`src/rtl/fft_frame_source.sv`:
```
// Frames a continuous complex sample stream into FFT_LEN-sample packets with sop/eop markers
// for the FFT sink port. It uses an output register plus a one-entry skid buffer, so in_ready is registered.
module fft_frame_source #(
    parameter int FFT_LEN = 65536,
    parameter int DATA_W  = 16,
    parameter int IDX_W   = $clog2(FFT_LEN)
) (
    input  logic                     clk,
    input  logic                     rst,
    input  logic                     en,
    input  logic                     cfg_inverse,
    input  logic                     in_valid,
    output logic                     in_ready,
    input  logic signed [DATA_W-1:0] in_real,
    input  logic signed [DATA_W-1:0] in_imag,
    output logic                     out_valid,
    input  logic                     out_ready,
    output logic                     out_sop,
    output logic                     out_eop,
    output logic signed [DATA_W-1:0] out_real,
    output logic signed [DATA_W-1:0] out_imag,
    output logic                     out_inverse,
    output logic [1:0]               out_error,
    output logic [IDX_W-1:0]         sample_idx,
    output logic [15:0]              frames_done,
    output logic                     busy
);

    typedef enum logic [1:0] {S_IDLE, S_STREAM, S_DRAIN} state_t;

    localparam logic [IDX_W-1:0] LAST_IDX = IDX_W'(FFT_LEN - 1);
    localparam logic [IDX_W-1:0] ONE_IDX  = IDX_W'(1);

    state_t                     r_state;
    state_t                     w_state_nxt;
    logic                       r_in_ready;
    logic                       r_out_valid;
    logic signed [DATA_W-1:0]   r_out_real;
    logic signed [DATA_W-1:0]   r_out_imag;
    logic                       r_out_inverse;
    logic                       r_skid_full;
    logic signed [DATA_W-1:0]   r_skid_real;
    logic signed [DATA_W-1:0]   r_skid_imag;
    logic [IDX_W-1:0]           r_idx;
    logic [IDX_W-1:0]           r_in_cnt;
    logic [15:0]                r_frames;

    logic                       w_accept;
    logic                       w_out_xfer;
    logic                       w_last_out;
    logic                       w_out_load_en;
    logic                       w_frame_active;
    logic                       w_skid_full_nxt;
    logic [IDX_W-1:0]           w_in_cnt_nxt;
    logic [IDX_W-1:0]           w_load_idx;
    logic                       w_load_new;
    logic                       w_in_ready_nxt;

    assign w_accept       = in_valid && r_in_ready;
    assign w_out_xfer     = r_out_valid && out_ready;
    assign w_last_out     = (r_idx == LAST_IDX);
    assign w_out_load_en  = !r_out_valid || out_ready;
    assign w_frame_active = r_out_valid || r_skid_full || (r_idx != '0) || (r_in_cnt != '0);
    assign w_skid_full_nxt = w_out_load_en ? (r_skid_full && w_accept) : (r_skid_full || w_accept);
    assign w_in_cnt_nxt   = w_accept ? (r_in_cnt + ONE_IDX) : r_in_cnt;
    // Index of the sample entering the output register this cycle.
    assign w_load_idx     = w_out_xfer ? (r_idx + ONE_IDX) : r_idx;
    assign w_load_new     = w_out_load_en && (r_skid_full || w_accept);
    // While draining, stop accepting once the final sample of the frame is in (input count wrapped).
    assign w_in_ready_nxt = !w_skid_full_nxt &&
                            ((w_state_nxt == S_STREAM) ||
                             ((w_state_nxt == S_DRAIN) && (w_in_cnt_nxt != '0)));

    always_ff @(posedge clk) begin
        if (rst) begin
            r_state <= S_IDLE;
        end else begin
            r_state <= w_state_nxt;
        end
    end

    always_comb begin
        w_state_nxt = r_state;
        case (r_state)
            S_IDLE: begin
                if (en) w_state_nxt = S_STREAM;
            end
            S_STREAM: begin
                if (!en) begin
                    if (w_out_xfer && w_last_out && !w_accept && !r_skid_full && (r_in_cnt == '0))
                        w_state_nxt = S_IDLE;
                    else if (w_frame_active || w_accept)
                        w_state_nxt = S_DRAIN;
                    else
                        w_state_nxt = S_IDLE;
                end
            end
            S_DRAIN: begin
                if (en)
                    w_state_nxt = S_STREAM;
                else if (w_out_xfer && w_last_out && !r_skid_full && (r_in_cnt == '0))
                    w_state_nxt = S_IDLE;
            end
            default: w_state_nxt = S_IDLE;
        endcase
    end

    always_ff @(posedge clk) begin
        if (rst) begin
            r_in_ready    <= 1'b0;
            r_out_valid   <= 1'b0;
            r_out_real    <= '0;
            r_out_imag    <= '0;
            r_out_inverse <= 1'b0;
            r_skid_full   <= 1'b0;
            r_idx         <= '0;
            r_in_cnt      <= '0;
            r_frames      <= '0;
        end else begin
            r_in_ready  <= w_in_ready_nxt;
            r_skid_full <= w_skid_full_nxt;
            r_in_cnt    <= w_in_cnt_nxt;
            if (w_out_xfer) begin
                r_idx <= r_idx + ONE_IDX;
                if (w_last_out) r_frames <= r_frames + 16'd1;
            end
            if (w_out_load_en) begin
                r_out_valid <= r_skid_full || w_accept;
                if (r_skid_full) begin
                    r_out_real <= r_skid_real;
                    r_out_imag <= r_skid_imag;
                end else if (w_accept) begin
                    r_out_real <= in_real;
                    r_out_imag <= in_imag;
                end
                if (w_load_new && (w_load_idx == '0)) r_out_inverse <= cfg_inverse;
            end
        end
    end

    // Skid data needs no reset: it is only ever read while r_skid_full is set.
    always_ff @(posedge clk) begin
        if (w_accept && (r_skid_full || !w_out_load_en)) begin
            r_skid_real <= in_real;
            r_skid_imag <= in_imag;
        end
    end

    assign in_ready    = r_in_ready;
    assign out_valid   = r_out_valid;
    assign out_real    = r_out_real;
    assign out_imag    = r_out_imag;
    assign out_inverse = r_out_inverse;
    assign out_sop     = r_out_valid && (r_idx == '0);
    assign out_eop     = r_out_valid && w_last_out;
    assign out_error   = 2'b00;
    assign sample_idx  = r_idx;
    assign frames_done = r_frames;
    assign busy        = (r_state != S_IDLE);

endmodule

```
`config.mk`:
```
export PLATFORM = ihp-sg13g2
export DESIGN_NAME = fft_frame_source
export DESIGN_NICKNAME = d
export VERILOG_FILES = /design/src/rtl/fft_frame_source.sv
export SDC_FILE = /design/constraint.sdc
export NUM_CORES = 1
export LEC_CHECK = 0
export BUFFER_PORTS_ARGS = -buffer_cell sg13g2_buf_4
export CAP_MARGIN = 20
export CORE_ASPECT_RATIO = 0.7
export CORE_MARGIN = 20
export CORE_UTILIZATION = 50
export CTS_CLUSTER_SIZE = 8
export DETAILED_ROUTE_END_ITERATION = 8
export GPL_ROUTABILITY_DRIVEN = 0
export GPL_TIMING_DRIVEN = 0
export PLACE_DENSITY = 0.7
export SETUP_SLACK_MARGIN = 0.15
export SLEW_MARGIN = 10
export SYNTH_ARGS = -nofsm -noshare
export SYNTH_HDL_FRONTEND = slang
export SYNTH_SLANG_ARGS = --single-unit
```
`constraint.sdc`:
```
create_clock -name clk -period 1.5 [get_ports clk]
set_input_delay 0.225 -clock clk [delete_from_list [all_inputs] [get_ports clk]]
set_output_delay 0.225 -clock clk [all_outputs]
set_load 0.02 [all_outputs]
```
======== After elaboration in Yosys (flattened, before gate mapping) ========
Cells that the tools add are included.
word-level totals
  input port bits ......................... 38
  bits in registers ....................... 118
cells by class
  reductions and logical operators ........ 41
  eq/ne operators ......................... 5
  multiplexer cells ....................... 14
  $add $sub $neg .......................... 3
operators with widths
  cell                                                                   number
  16-bit 2-to-1 mux                                                      6
  16-bit by 1-bit adder with 16-bit output, second input constant        3
  16-bit zero test                                                       3
  16-bit nonzero test                                                    3
  16-bit equality test, second input constant                            1
  1-bit logical AND                                                      16
  2-bit 2-to-1 mux                                                       6
  1-bit logical OR                                                       8
  2-bit one-hot mux with 3 select lines                                  1
  2-bit AND reduction                                                    3
  1-bit zero test                                                        5
  2-bit by 1-bit equality test with 1-bit output, second input constant  2
  2-bit equality test, second input constant                             2
  2-bit nonzero test                                                     2
  2-bit zero test                                                        1
  1-bit 2-to-1 mux                                                       1

======== Depth between registers and ports, before layout ========
Gate-level depths: netlist (run 1).
  depth in word-level cells ............... 12
  depth in mapped cells ................... 9
  gate-level depth less buffers ........... 5

======== Worst setup path before layout (run 1) ========
No wires, ideal clock.
  kind .................................... register to register
  start ................................... register r_out_valid, in the netlist out_valid
  end ..................................... register r_frames[13], in the netlist frames_done[13]
  path slack .............................. 0.132 ns
  data arrival time ....................... 1.246 ns
  stages on the path, launching flop included .. 10
  setup time .............................. 0.122 ns
  cells stage by stage .................... dfrbpq_1 > buf_8 > nand4_1 > buf_2 > nor3_2 > nand4_1 > buf_4 > buf_8 > nor3_2 > mux2_1
between the ends
  word-level cells in the longest chain between the ends .. 2
RTL lines
  item                           RTL line  source
  start, declared                37        logic r_out_valid;
  start signal, assigned         128       r_out_valid <= r_skid_full || w_accept;
  1-bit logical AND              60        assign w_out_xfer = r_out_valid && out_ready;
  2-bit AND reduction (no line)  -
  end signal, assigned           125       if (w_last_out) r_frames <= r_frames + 16'd1;
  end, declared                  46        logic [15:0] r_frames;
No other way between the ends.
A chain may end at the register's enable or synchronous reset.

======== Worst setup path after layout (run 1) ========
  start ................................... register r_out_valid, in the netlist out_valid
  end ..................................... register r_frames[14], in the netlist frames_done[14]
The elaborated chain is that of the path after synthesis.

==> results of run 1 <==
==> kinds of logic after synthesis <==
| group | after synthesis |
|---|---|
| mux | 37 |
| xor+xnor | 39 |
| compound gates | 89 |
| other cells | 2 |
| buf+inv | 52 |
| flops | 118 |
| simple gates | 254 |
==> sequential cells by signal (all words and copies together), names as in the netlist <==
signal,count
frames_done,16
out_imag,16
out_real,16
r_in_cnt,16
r_skid_imag,16
r_skid_real,16
sample_idx,16
r_state,2
in_ready,1
out_inverse,1
out_valid,1
r_skid_full,1
==> worst paths after layout <==
check / cells after the start / end / slack, ns
max: 10 / frames_done[14] / -0.04
min: 3 / r_state[0] / 0.05
max reg2reg: 10 / frames_done[14] / -0.04
min reg2reg: 1 / r_skid_real[1] / 0.32
==> synth_stat cells (2+ instances only) <==
library cell / number
sg13g2_a21o_1: 3
sg13g2_a21oi_1: 41
sg13g2_a22oi_1: 3
sg13g2_and2_1: 36
sg13g2_and3_1: 5
sg13g2_and4_1: 2
sg13g2_buf_1: 37
sg13g2_buf_2: 3
sg13g2_buf_8: 2
sg13g2_dfrbpq_1: 118
sg13g2_inv_1: 9
sg13g2_mux2_1: 37
sg13g2_nand2_1: 53
sg13g2_nand3_1: 18
sg13g2_nand4_1: 13
sg13g2_nor2_1: 87
sg13g2_nor2b_1: 8
sg13g2_nor3_1: 6
sg13g2_nor3_2: 2
sg13g2_nor4_1: 4
sg13g2_nor4_2: 3
sg13g2_o21ai_1: 41
sg13g2_or2_1: 4
sg13g2_or3_1: 5
sg13g2_or4_1: 7
sg13g2_xnor2_1: 13
sg13g2_xor2_1: 26
==> what timing repair did <==
action / 4_1_cts / 5_1_grt
setup buffers: 24 / 9
endpoints found under the setup margin: 74 / 81
resized for setup: 46 / 40
hold endpoints to repair: 0 / 0
pin swaps: 20 / 15
==> power breakdown <==
part           switching, mW  internal [mW]
combinational          0.203          0.183
sequential            0.0406           4.41
clock                   1.26           3.17
==> layout make-up <==
class	count	area [um^2]
multi-input cells	419	4360
clock inverters	10	54.4
repair buffers	169	2290
plain buffers	43	386
tie cells	120	871
fillers	854	4920
inverters	9	50.8
clock buffers	49	1500
flip-flops and latches	118	5800
==> per-stage QoR <==
| step | hold slack [ns] | setup WS (ns) |
|---|---|---|
| final | 0.0494 | -0.0367 |
| after global placement | 0.308 | -0.0440 |
| after CTS | 0.0369 | 0.0712 |
| after detailed placement | 0.309 | -0.196 |
| after floorplan | 0.298 | 0.155 |
| after global routing | 0.0297 | -0.0909 |
==> worst min-delay path, delay by kind of cell <==
kind / cells / cell delay (ns)
buffers and inverters: 1 / 0.06
and+or+nand+nor: 2 / 0.09
==> placed cells by master, fill, tap and decap left out, types with 2 or more instances in the layout <==
cell type / Yosys / layout
sg13g2_inv_1: 9 / 18
sg13g2_or4_1: 7 / 7
sg13g2_o21ai_1: 41 / 41
sg13g2_nand4_1: 13 / 13
sg13g2_buf_4: 1 / 112
sg13g2_nor4_1: 4 / 2
sg13g2_nand3_1: 18 / 18
sg13g2_a21oi_2: 0 / 4
sg13g2_nand2_2: 0 / 3
sg13g2_dfrbpq_1: 118 / 106
sg13g2_nor3_1: 6 / 4
sg13g2_nor2_1: 87 / 86
sg13g2_a21oi_1: 41 / 37
sg13g2_nor4_2: 3 / 5
sg13g2_dfrbpq_2: 0 / 12
sg13g2_or2_1: 4 / 4
sg13g2_mux2_1: 37 / 37
sg13g2_and2_1: 36 / 35
sg13g2_buf_16: 0 / 18
sg13g2_tielo: 1 / 2
sg13g2_tiehi: 1 / 118
sg13g2_or3_1: 5 / 5
sg13g2_nand2_1: 53 / 50
sg13g2_buf_2: 3 / 21
sg13g2_xor2_1: 26 / 26
sg13g2_xnor2_1: 13 / 13
sg13g2_a21o_1: 3 / 3
sg13g2_and4_1: 2 / 2
sg13g2_a22oi_1: 3 / 3
sg13g2_buf_8: 2 / 46
sg13g2_nor3_2: 2 / 4
sg13g2_buf_1: 37 / 64
sg13g2_and3_1: 5 / 5
sg13g2_nor2b_1: 8 / 7
==> routing by layer <==
metal	part of all wire (%)	up-vias
Metal2	54	2254
Metal1	-	2659
Metal4	3.7	0
Metal5	0	-
Metal3	42	121
==> metrics.md, run 1 <==
| Metric | Value |
|---|---|
| Status | finished, violations left |
| Violations in the final reports | fanout limit, setup timing |
| # clock sinks | 118 |
| Width of the chip | about 210 um |
| Wire length on Metal2 | 12.9 mm |
| Clock latency at the later pin of the worst-skew pair | 0.37 ns |
| Routed length on Metal3 | 10.1 mm |
| Worst Hold Launch | en |
| Design Area, Final | between 15000 and 20000 um^2 |
| Number of max-fanout violations in the final report | 1 |
| Post-route setup TNS | -0.0896 ns |
| Total power after layout | 9.27 mW |
| Family with the most delay on the worst path | buffers and inverters |
| Post-Route Skew | 0.00702 ns |
| Post-CTS clock slew at the launch and capture registers of the worst setup and hold paths | 0.02 ns |
| Transition time at the pin with the least slew margin | slightly below 0.4 ns |
| Largest net degree at the start of global routing | 17 |
| Max Transition Viols Final | 0 |
| Worst setup path category | register to register |
| Final number of setup-violating endpoints | 4 |
| Critical path fanouts, max | 3 |
| Main synth FF type | sg13g2_dfrbpq_1 |
| Max Clock Freq | 651 MHz |
| Critical register-to-register path startpoint | out_valid |
| Xor and xnor area share after synthesis | 5.40% |
| Final std cells w/o fill | 937 |
| Wire length per cell | between 20 and 30 um |
| Static Leak | 439 nW |
| Critical-path cell list | buf_8 > nand4_1 > buf_2 > nor3_2 > buf_2 > nand4_1 > buf_4 > buf_8 > nor4_2 > mux2_1 |
| CTS hold repair buffers | 0 |
| Worst slew margin | between 80 and 90% |
| CP Capture Type | register |
| Number of iterations in the first detailed-routing pass | 4 |
| Clock root buffer master | sg13g2_buf_8 |
| Class of the worst hold path | input pin to register |
| Worst EP required | 1.74 ns |
| Crit path launch type | register |
| Longest individual stage delay on the worst path | about 0.2 ns |
| GR Util Metal4 | 0.104% |
| RSZ-0062 raised after global routing | true |
| Global-route layer with the greatest usage | Metal2 |
| Synthesized-area fraction occupied by ao, oa, aoi and oai cells | a little under 8% |
| Global-route wire length before repair | between 30 and 40 mm |
| Crit path setup slack, layout | -0.0367 ns |
| I/O pin total | 110 |
| Main combinational cell family by area after synthesis | simple AND/OR/NAND/NOR gates |
| Antenna Violating Nets Remaining | 0 |
| TritonCTS Buffers | a little under 50 |
| Netlist cell types | 32 |
| Total standard cell area after synthesis | roughly 10000 um^2 |
| Cell with the largest stage delay on the worst path | sg13g2_mux2_1 |
| Sequential share of the synthesized area | 55.1% |
| Layout net count | about 970 |
| Clock tree from TritonCTS | done |
| Top post-synthesis cells by area | sg13g2_dfrbpq_1, sg13g2_mux2_1, sg13g2_nor2_1 |
| Critical path buffers and inverters | 5 |
| Vias in the first global route | about 5200 |
| Power density over the cells | about 600 nW/um^2 |
| Placed Cells incl. Taps | 845 |
| Number of DRC markers in iteration 0 | 291 |
| Estimated wirelength of the detail-placed design | 17.2 mm |
| Hold Violations, Final | 0 |
| Synth top area share | 55.1% |
| Number of DRC violations after detailed routing | 0 |
| Placement Cell Area | 13100 um^2 |
| Number of core rows | 31 |
| Post-synthesis average cell area | 17.7 um^2 |
| Worst ir drop on vdd | about 5.7 mV |
| Antenna diode instance count | 0 |
| Metal4 layer wire length in the routed design | ~890 um |
| Number of buffers on the longest clock path | 3 |
| Floorplan Core Area | 20200 um^2 |
| CP Launch Point | out_valid |
| Period Utilization, post-route | 102% |
| Y dimension of the die | 161 um |
| Final period demand of the worst path | 1.54 ns |
| Metal2 global-route usage | 23.7% |
| Routed vias/inst | 5.37 |
| Via Count | 5034 |
| Initial antenna violation count | 0 |
| Cell count after synthesis | 591 |
| DRT Wirelength | 23.9 mm |
| Well tap count | 0 |
| Overall fraction of global-route tracks in use | 9.33% |
| Share of final-layout standard cells stronger than drive strength 1 | approximately 24% |
| Overall overflow remaining after global route | 0 |
| Fraction of synthesized area in multiplexers | under 10% |
| Register bit total from synthesis | 118 |
| Cell taking the most area after synthesis | sg13g2_dfrbpq_1 |
| Initial standard-cell utilization of the core | between 50% and 60% |
| Critical path data arrival time | about 1.8 ns |
| Synthesis-to-finish area growth | 46.1% |
| MaxCap Viol Count | 0 |
| Maximum level of the CTS H-tree | 5 |
| Basic-gate share of the synthesized area counting and, or, nand and nor cells | 21.2% |
| Metal3 usage | 14.5% |
| IO Port Bufs | 106 |
| Yosys warning count | 1 |
| Core occupancy in the finished layout | 75.7% |
| Die area | ~34000 um^2 |
Note: power is estimated with default switching activity, not from simulation.
==> run 2, diff against run 1 <==
- CTS_CLUSTER_DIAMETER: default -> 40
- PLACE_DENSITY: 0.7 -> 0.73
- clock period: 1.5 -> 1.3 ns (I/O delays scaled with it)
==> metrics.md, run 2 (synthesis results as in run 1) <==
| Metric | Value |
|---|---|
| Status | finished, violations left |
| Violations in the final reports | fanout limit, setup timing |
| Antenna diode instance count | 0 |
| Max Clock Freq | 678 MHz |
| Hold Violations, Final | 0 |
| Crit path launch type | register |
| Critical path data arrival time | 1.71 ns |
| Post-route setup TNS | -2.31 ns |
| Period Utilization, post-route | 113% |
| Placement Cell Area | 13100 um^2 |
| Max Transition Viols Final | 0 |
| Power density over the cells | around 660 nW/um^2 |
| Global-route wire length before repair | approximately 37 mm |
| Vias in the first global route | around 5400 |
| Clock root buffer master | sg13g2_buf_8 |
| Transition time at the pin with the least slew margin | 0.236 ns |
| Number of core rows | 31 |
| Antenna Violating Nets Remaining | 0 |
| Largest net degree at the start of global routing | 17 |
| Number of iterations in the first detailed-routing pass | 4 |
| Clock tree from TritonCTS | done |
| Clock latency at the later pin of the worst-skew pair | 0.37 ns |
| CTS hold repair buffers | 0 |
| Via Count | roughly 5300 |
| MaxCap Viol Count | 0 |
| Post-Route Skew | 0.0160 ns |
| Number of max-fanout violations in the final report | 1 |
| Initial antenna violation count | 0 |
| CP Capture Type | register |
| Synthesis-to-finish area growth | 55.9% |
| Total power after layout | around 11 mW |
| Design Area, Final | 16300 um^2 |
| # clock sinks | approximately 120 |
| Width of the chip | 213 um |
| Overall fraction of global-route tracks in use | 9.42% |
| Most frequent standard cell in the layout excluding fill and tap cells | sg13g2_tiehi |
| Wire length per cell | 26.8 um |
| Overall overflow remaining after global route | 0 |
| Worst setup path category | register to register |
| Crit path setup slack, layout | -0.174 ns |
| Initial standard-cell utilization of the core | 51.8% |
| Critical path fanouts, max | 4 |
| Worst ir drop on vdd | 7.46 mV |
| Routed vias/inst | 5.49 |
| Final period demand of the worst path | 1.47 ns |
| Worst EP required | 1.54 ns |
| RSZ-0062 raised after global routing | true |
| Estimated wirelength of the detail-placed design | 17.2 mm |
| Final std cells w/o fill | 970 |
| Placed Cells incl. Taps | 845 |
| Y dimension of the die | 161 um |
| IO Port Bufs | about 110 |
| Maximum level of the CTS H-tree | 5 |
| Well tap count | 0 |
| Share of final-layout standard cells stronger than drive strength 1 | 29.1% |
| Layout net count | 998 |
| Number of buffers on the longest clock path | 3 |
| Worst slew margin | 90.6% |
| Class of the worst hold path | input pin to register |
| Static Leak | 420 nW |
| Number of DRC violations after detailed routing | 0 |
| DRT Wirelength | 26.0 mm |
| TritonCTS Buffers | 49 |
| Number of DRC markers in iteration 0 | 300 |
| Post-CTS clock slew at the launch and capture registers of the worst setup and hold paths | roughly 0.030 ns |
| Final Hold Slack | 0.0275 ns |
| Floorplan Core Area | 20200 um^2 |
| I/O pin total | 110 |
| Commonest cells after routing, fill and taps aside | sg13g2_tiehi, sg13g2_buf_4, sg13g2_dfrbpq_1, sg13g2_nor2_1, sg13g2_buf_1 |
| Die area | 34300 um^2 |
| Final number of setup-violating endpoints | 27 |
run 2: cell count changes in the layout (fill, tap and decap cells not counted), sizes merged:
cell and delta:
buf +33
run 2: path summary, 6_finish.rpt:
| kind | from | to | slack (ns) | cells past startpoint |
|---|---|---|---|---|
| setup reg to reg | sample_idx[9] | frames_done[14] | -0.17 | 9 |
| hold reg to reg | r_skid_real[1] | r_skid_real[1] | 0.31 | 1 |
| setup / recovery | sample_idx[9] | frames_done[14] | -0.17 | 9 |
| hold / removal | in_real[14] | r_skid_real[14] | 0.03 | 2 |
run 2: through the flow:
stage          utilization, %  worst slack (ns)
6_report                 80.7            -0.174
5_1_grt                  80.7            -0.289
4_1_cts                  76.4           -0.0947
3_5_place_dp             64.7            -0.284
3_3_place_gp             63.7            -0.133
2_1_floorplan               -          -0.00576
run 2: routing by layer:
layer | up-vias | track usage, % | wire length, um
Metal1 | 2723 | - | -
Metal2 | 2431 | 23.9 | 14600
Metal3 | 164 | 14.7 | 10400
Metal4 | 3 | 0.0780 | 901
Metal5 | - | 0 | 24
run 2: power breakdown:
part	switching [mW]	total [mW]	internal, mW
logic	0.265	0.539	0.274
clock network	1.46	5.14	3.68
registers	0.0511	5.14	5.09
total	1.78	10.8	9.05
run 2: repair_timing:
item | 4_1_cts | 5_1_grt
endpoints found under the setup margin | 89 | 93
resized for setup | 98 | 76
pin swaps | 26 | 26
setup buffers | 33 | 31
run 2: critical path: stages, from the launching register on:
cell and delay [ns]:
sg13g2_dfrbpq_2 0.20, sg13g2_nand4_1 0.18, sg13g2_nor2_1 0.15, sg13g2_buf_1 0.10
sg13g2_buf_1 0.07, sg13g2_nand4_1 0.13, sg13g2_buf_4 0.13, sg13g2_buf_8 0.08
sg13g2_nor4_2 0.13, sg13g2_mux2_1 0.19
run 2: area by class of cell:
class / instances / area, um^2
clock inverters: 10 / 54.4
repair buffers: 200 / 2860
fillers: 691 / 3900
multi-input cells: 419 / 4470
plain buffers: 43 / 699
tie cells: 120 / 871
clock buffers: 51 / 1520
inverters: 9 / 50.8
flip-flops and latches: 118 / 5820
==> run 3, diff against run 2 <==
- CORE_UTILIZATION: 50 -> 30
- PLACE_DENSITY: 0.73 -> 0.58
- clock period: 1.3 -> 1.6 ns (I/O delays scaled with it)
==> metrics.md, run 3 (synthesis results as in run 1) <==
| Metric | Value |
|---|---|
| Violations in the final reports | fanout limit |
| Number of buffers on the longest clock path | 3 |
| Estimated wirelength of the detail-placed design | 17.3 mm |
| Antenna diode instance count | 0 |
| Via Count | a little under 5000 |
| Proportion of power drawn by flip-flops and latches | 48.0% |
| Overall overflow remaining after global route | 0 |
| Clock root buffer master | sg13g2_buf_8 |
| Layout net count | between 900 and 1000 |
| Vias in the first global route | just over 5000 |
| Critical path fanouts, max | 5 |
| Clock tree from TritonCTS | done |
| Antenna Violating Nets Remaining | 0 |
| IO Port Bufs | 106 |
| Floorplan Core Area | 33700 um^2 |
| Post-Route Skew | 0.00353 ns |
| Critical path data arrival time | 1.26 ns |
| Initial standard-cell utilization of the core | between 30% and 40% |
| Core occupancy in the finished layout | 45.6% |
| Power density over the cells | around 560 nW/um^2 |
| CP Launch Point | sample_idx[9] |
| # clock sinks | about 120 |
| Number of DRC markers in iteration 0 | 170 |
| Wire length per cell | 24.4 um |
| Worst Hold Launch | en |
| Flop-to-flop setup slack | around 0.14 ns |
| Overall fraction of global-route tracks in use | 6.03% |
| Final period demand of the worst path | ~1.5 ns |
| Number of core rows | 40 |
| Switching power summed over all nets | ~1.4 mW |
| Switching power share of the total | 16.2% |
| TritonCTS Buffers | between 40 and 50 |
| Max Transition Viols Final | 0 |
| Worst EP required | 1.36 ns |
| Transition time at the pin with the least slew margin | 0.295 ns |
| Worst ir drop on vdd | between 5 and 6 mV |
| Global-route wire length before repair | between 30 and 40 mm |
| MaxCap Viol Count | 0 |
| Width of the chip | roughly 260 um |
| Cell with the largest stage delay on the worst path | sg13g2_or4_1 |
| Die area | 51800 um^2 |
| Routed vias/inst | 5.01 |
| Synthesis-to-finish area growth | 46.7% |
| Worst setup path category | register to output pin |
| Max Clock Freq | 666 MHz |
| Status | finished, violations left |
| Cell-internal power | 7.28 mW |
| Critical-path cell list | buf_1 > or4_1 > nor4_2 > and2_2 > buf_8 |
| Largest net degree at the start of global routing | 17 |
| Power share of the combinational group | under 10% |
| DRT Wirelength | 23.4 mm |
| Number of iterations in the first detailed-routing pass | 4 |
| Hold Violations, Final | 0 |
| I/O pin total | 110 |
| Y dimension of the die | 196 um |
| Initial antenna violation count | 0 |
| Longest individual stage delay on the worst path | ~0.22 ns |
| Final number of setup-violating endpoints | 0 |
| CTS hold repair buffers | 0 |
| Well tap count | 0 |
| Worst slew margin | 88.2% |
| Critical register-to-register path startpoint | sample_idx[9] |
| Most frequent standard cell in the layout excluding fill and tap cells | sg13g2_tiehi |
| RSZ-0062 raised after global routing | true |
| Final Hold Slack | 0.0643 ns |
| Crit path launch type | register |
| Class of the worst hold path | input pin to register |
| Share of final-layout standard cells stronger than drive strength 1 | 22.2% |
| CP Capture Type | output pin |
| Number of max-fanout violations in the final report | 1 |
| Portion of total power attributed to the clock network | 47.9% |
| Number of DRC violations after detailed routing | 0 |
| Placed Cells incl. Taps | roughly 850 |
| Clock latency at the later pin of the worst-skew pair | around 0.36 ns |
| Static Leak | ~1300 nW |
| Period Utilization, post-route | 93.9% |
| Commonest cells after routing, fill and taps aside | sg13g2_tiehi, sg13g2_dfrbpq_1, sg13g2_buf_4, sg13g2_buf_1, sg13g2_nor2_1 |
| Post-CTS clock slew at the launch and capture registers of the worst setup and hold paths | roughly 0.020 ns |
| Maximum level of the CTS H-tree | 5 |
| Final std cells w/o fill | 959 |
## run 3: worst max-delay path: cells and delay by family (launching register included)
kind                   cells  cell delay [ns]
buffers and inverters      2             0.16
flip-flops                 1             0.20
AND/OR/NAND/NOR            3             0.55
## run 3: timing repair
action                                  CTS  global route
gates resized for setup                  38            22
setup buffers                            24            31
pin swaps                                13            14
endpoints found under the setup margin   72            79
## run 3: power by group through the flow
stage | combinational, mW | clock [mW] | sequential [mW]
floorplan | 0.155 | 0 | 4.21
global placement | 0.331 | 0 | 4.20
detailed placement | 0.344 | 0 | 4.20
CTS | 0.349 | 4.23 | 4.17
global route | 0.396 | 4.39 | 4.18
finish | 0.352 | 4.16 | 4.17
## run 3: final cells by class
type	instances	area, um^2
multi-input cells	419	4340
repair buffers	191	2370
tie cells	120	871
plain buffers	43	392
flip-flops and latches	118	5800
clock inverters	10	54.4
clock buffers	49	1500
fillers	2029	18400
inverters	9	50.8
## run 3: layer usage
metal	up-vias	wire [um]	global-route usage, %
Metal1	2699	-	-
Metal2	2079	12000	13.1
Metal3	23	11300	11.1
Metal4	0	61	0
Metal5	-	0	0
## run 3: path summary, 6_finish.rpt
path                                   endpoint  cells after the start
worst max-delay path                    out_sop                      5
worst min-delay path                 r_state[0]                      3
worst max register to register  frames_done[13]                     10
worst min register to register   r_skid_imag[2]                      1
## run 3: metrics by stage
| stage | setup TNS, ns | instance area, um^2 | setup slack, ns | total power, mW |
|---|---|---|---|---|
| global placement | -0.0455 | 12900 | -0.0455 | 4.53 |
| global route | 0 | 15400 | 0.00792 | 8.97 |
| detailed placement | -0.881 | 13100 | -0.164 | 4.55 |
| CTS | 0 | 15000 | 0.103 | 8.75 |
| floorplan | 0 | 11300 | 0.232 | 4.37 |
| finish | 0 | 15400 | 0.0978 | 8.69 |
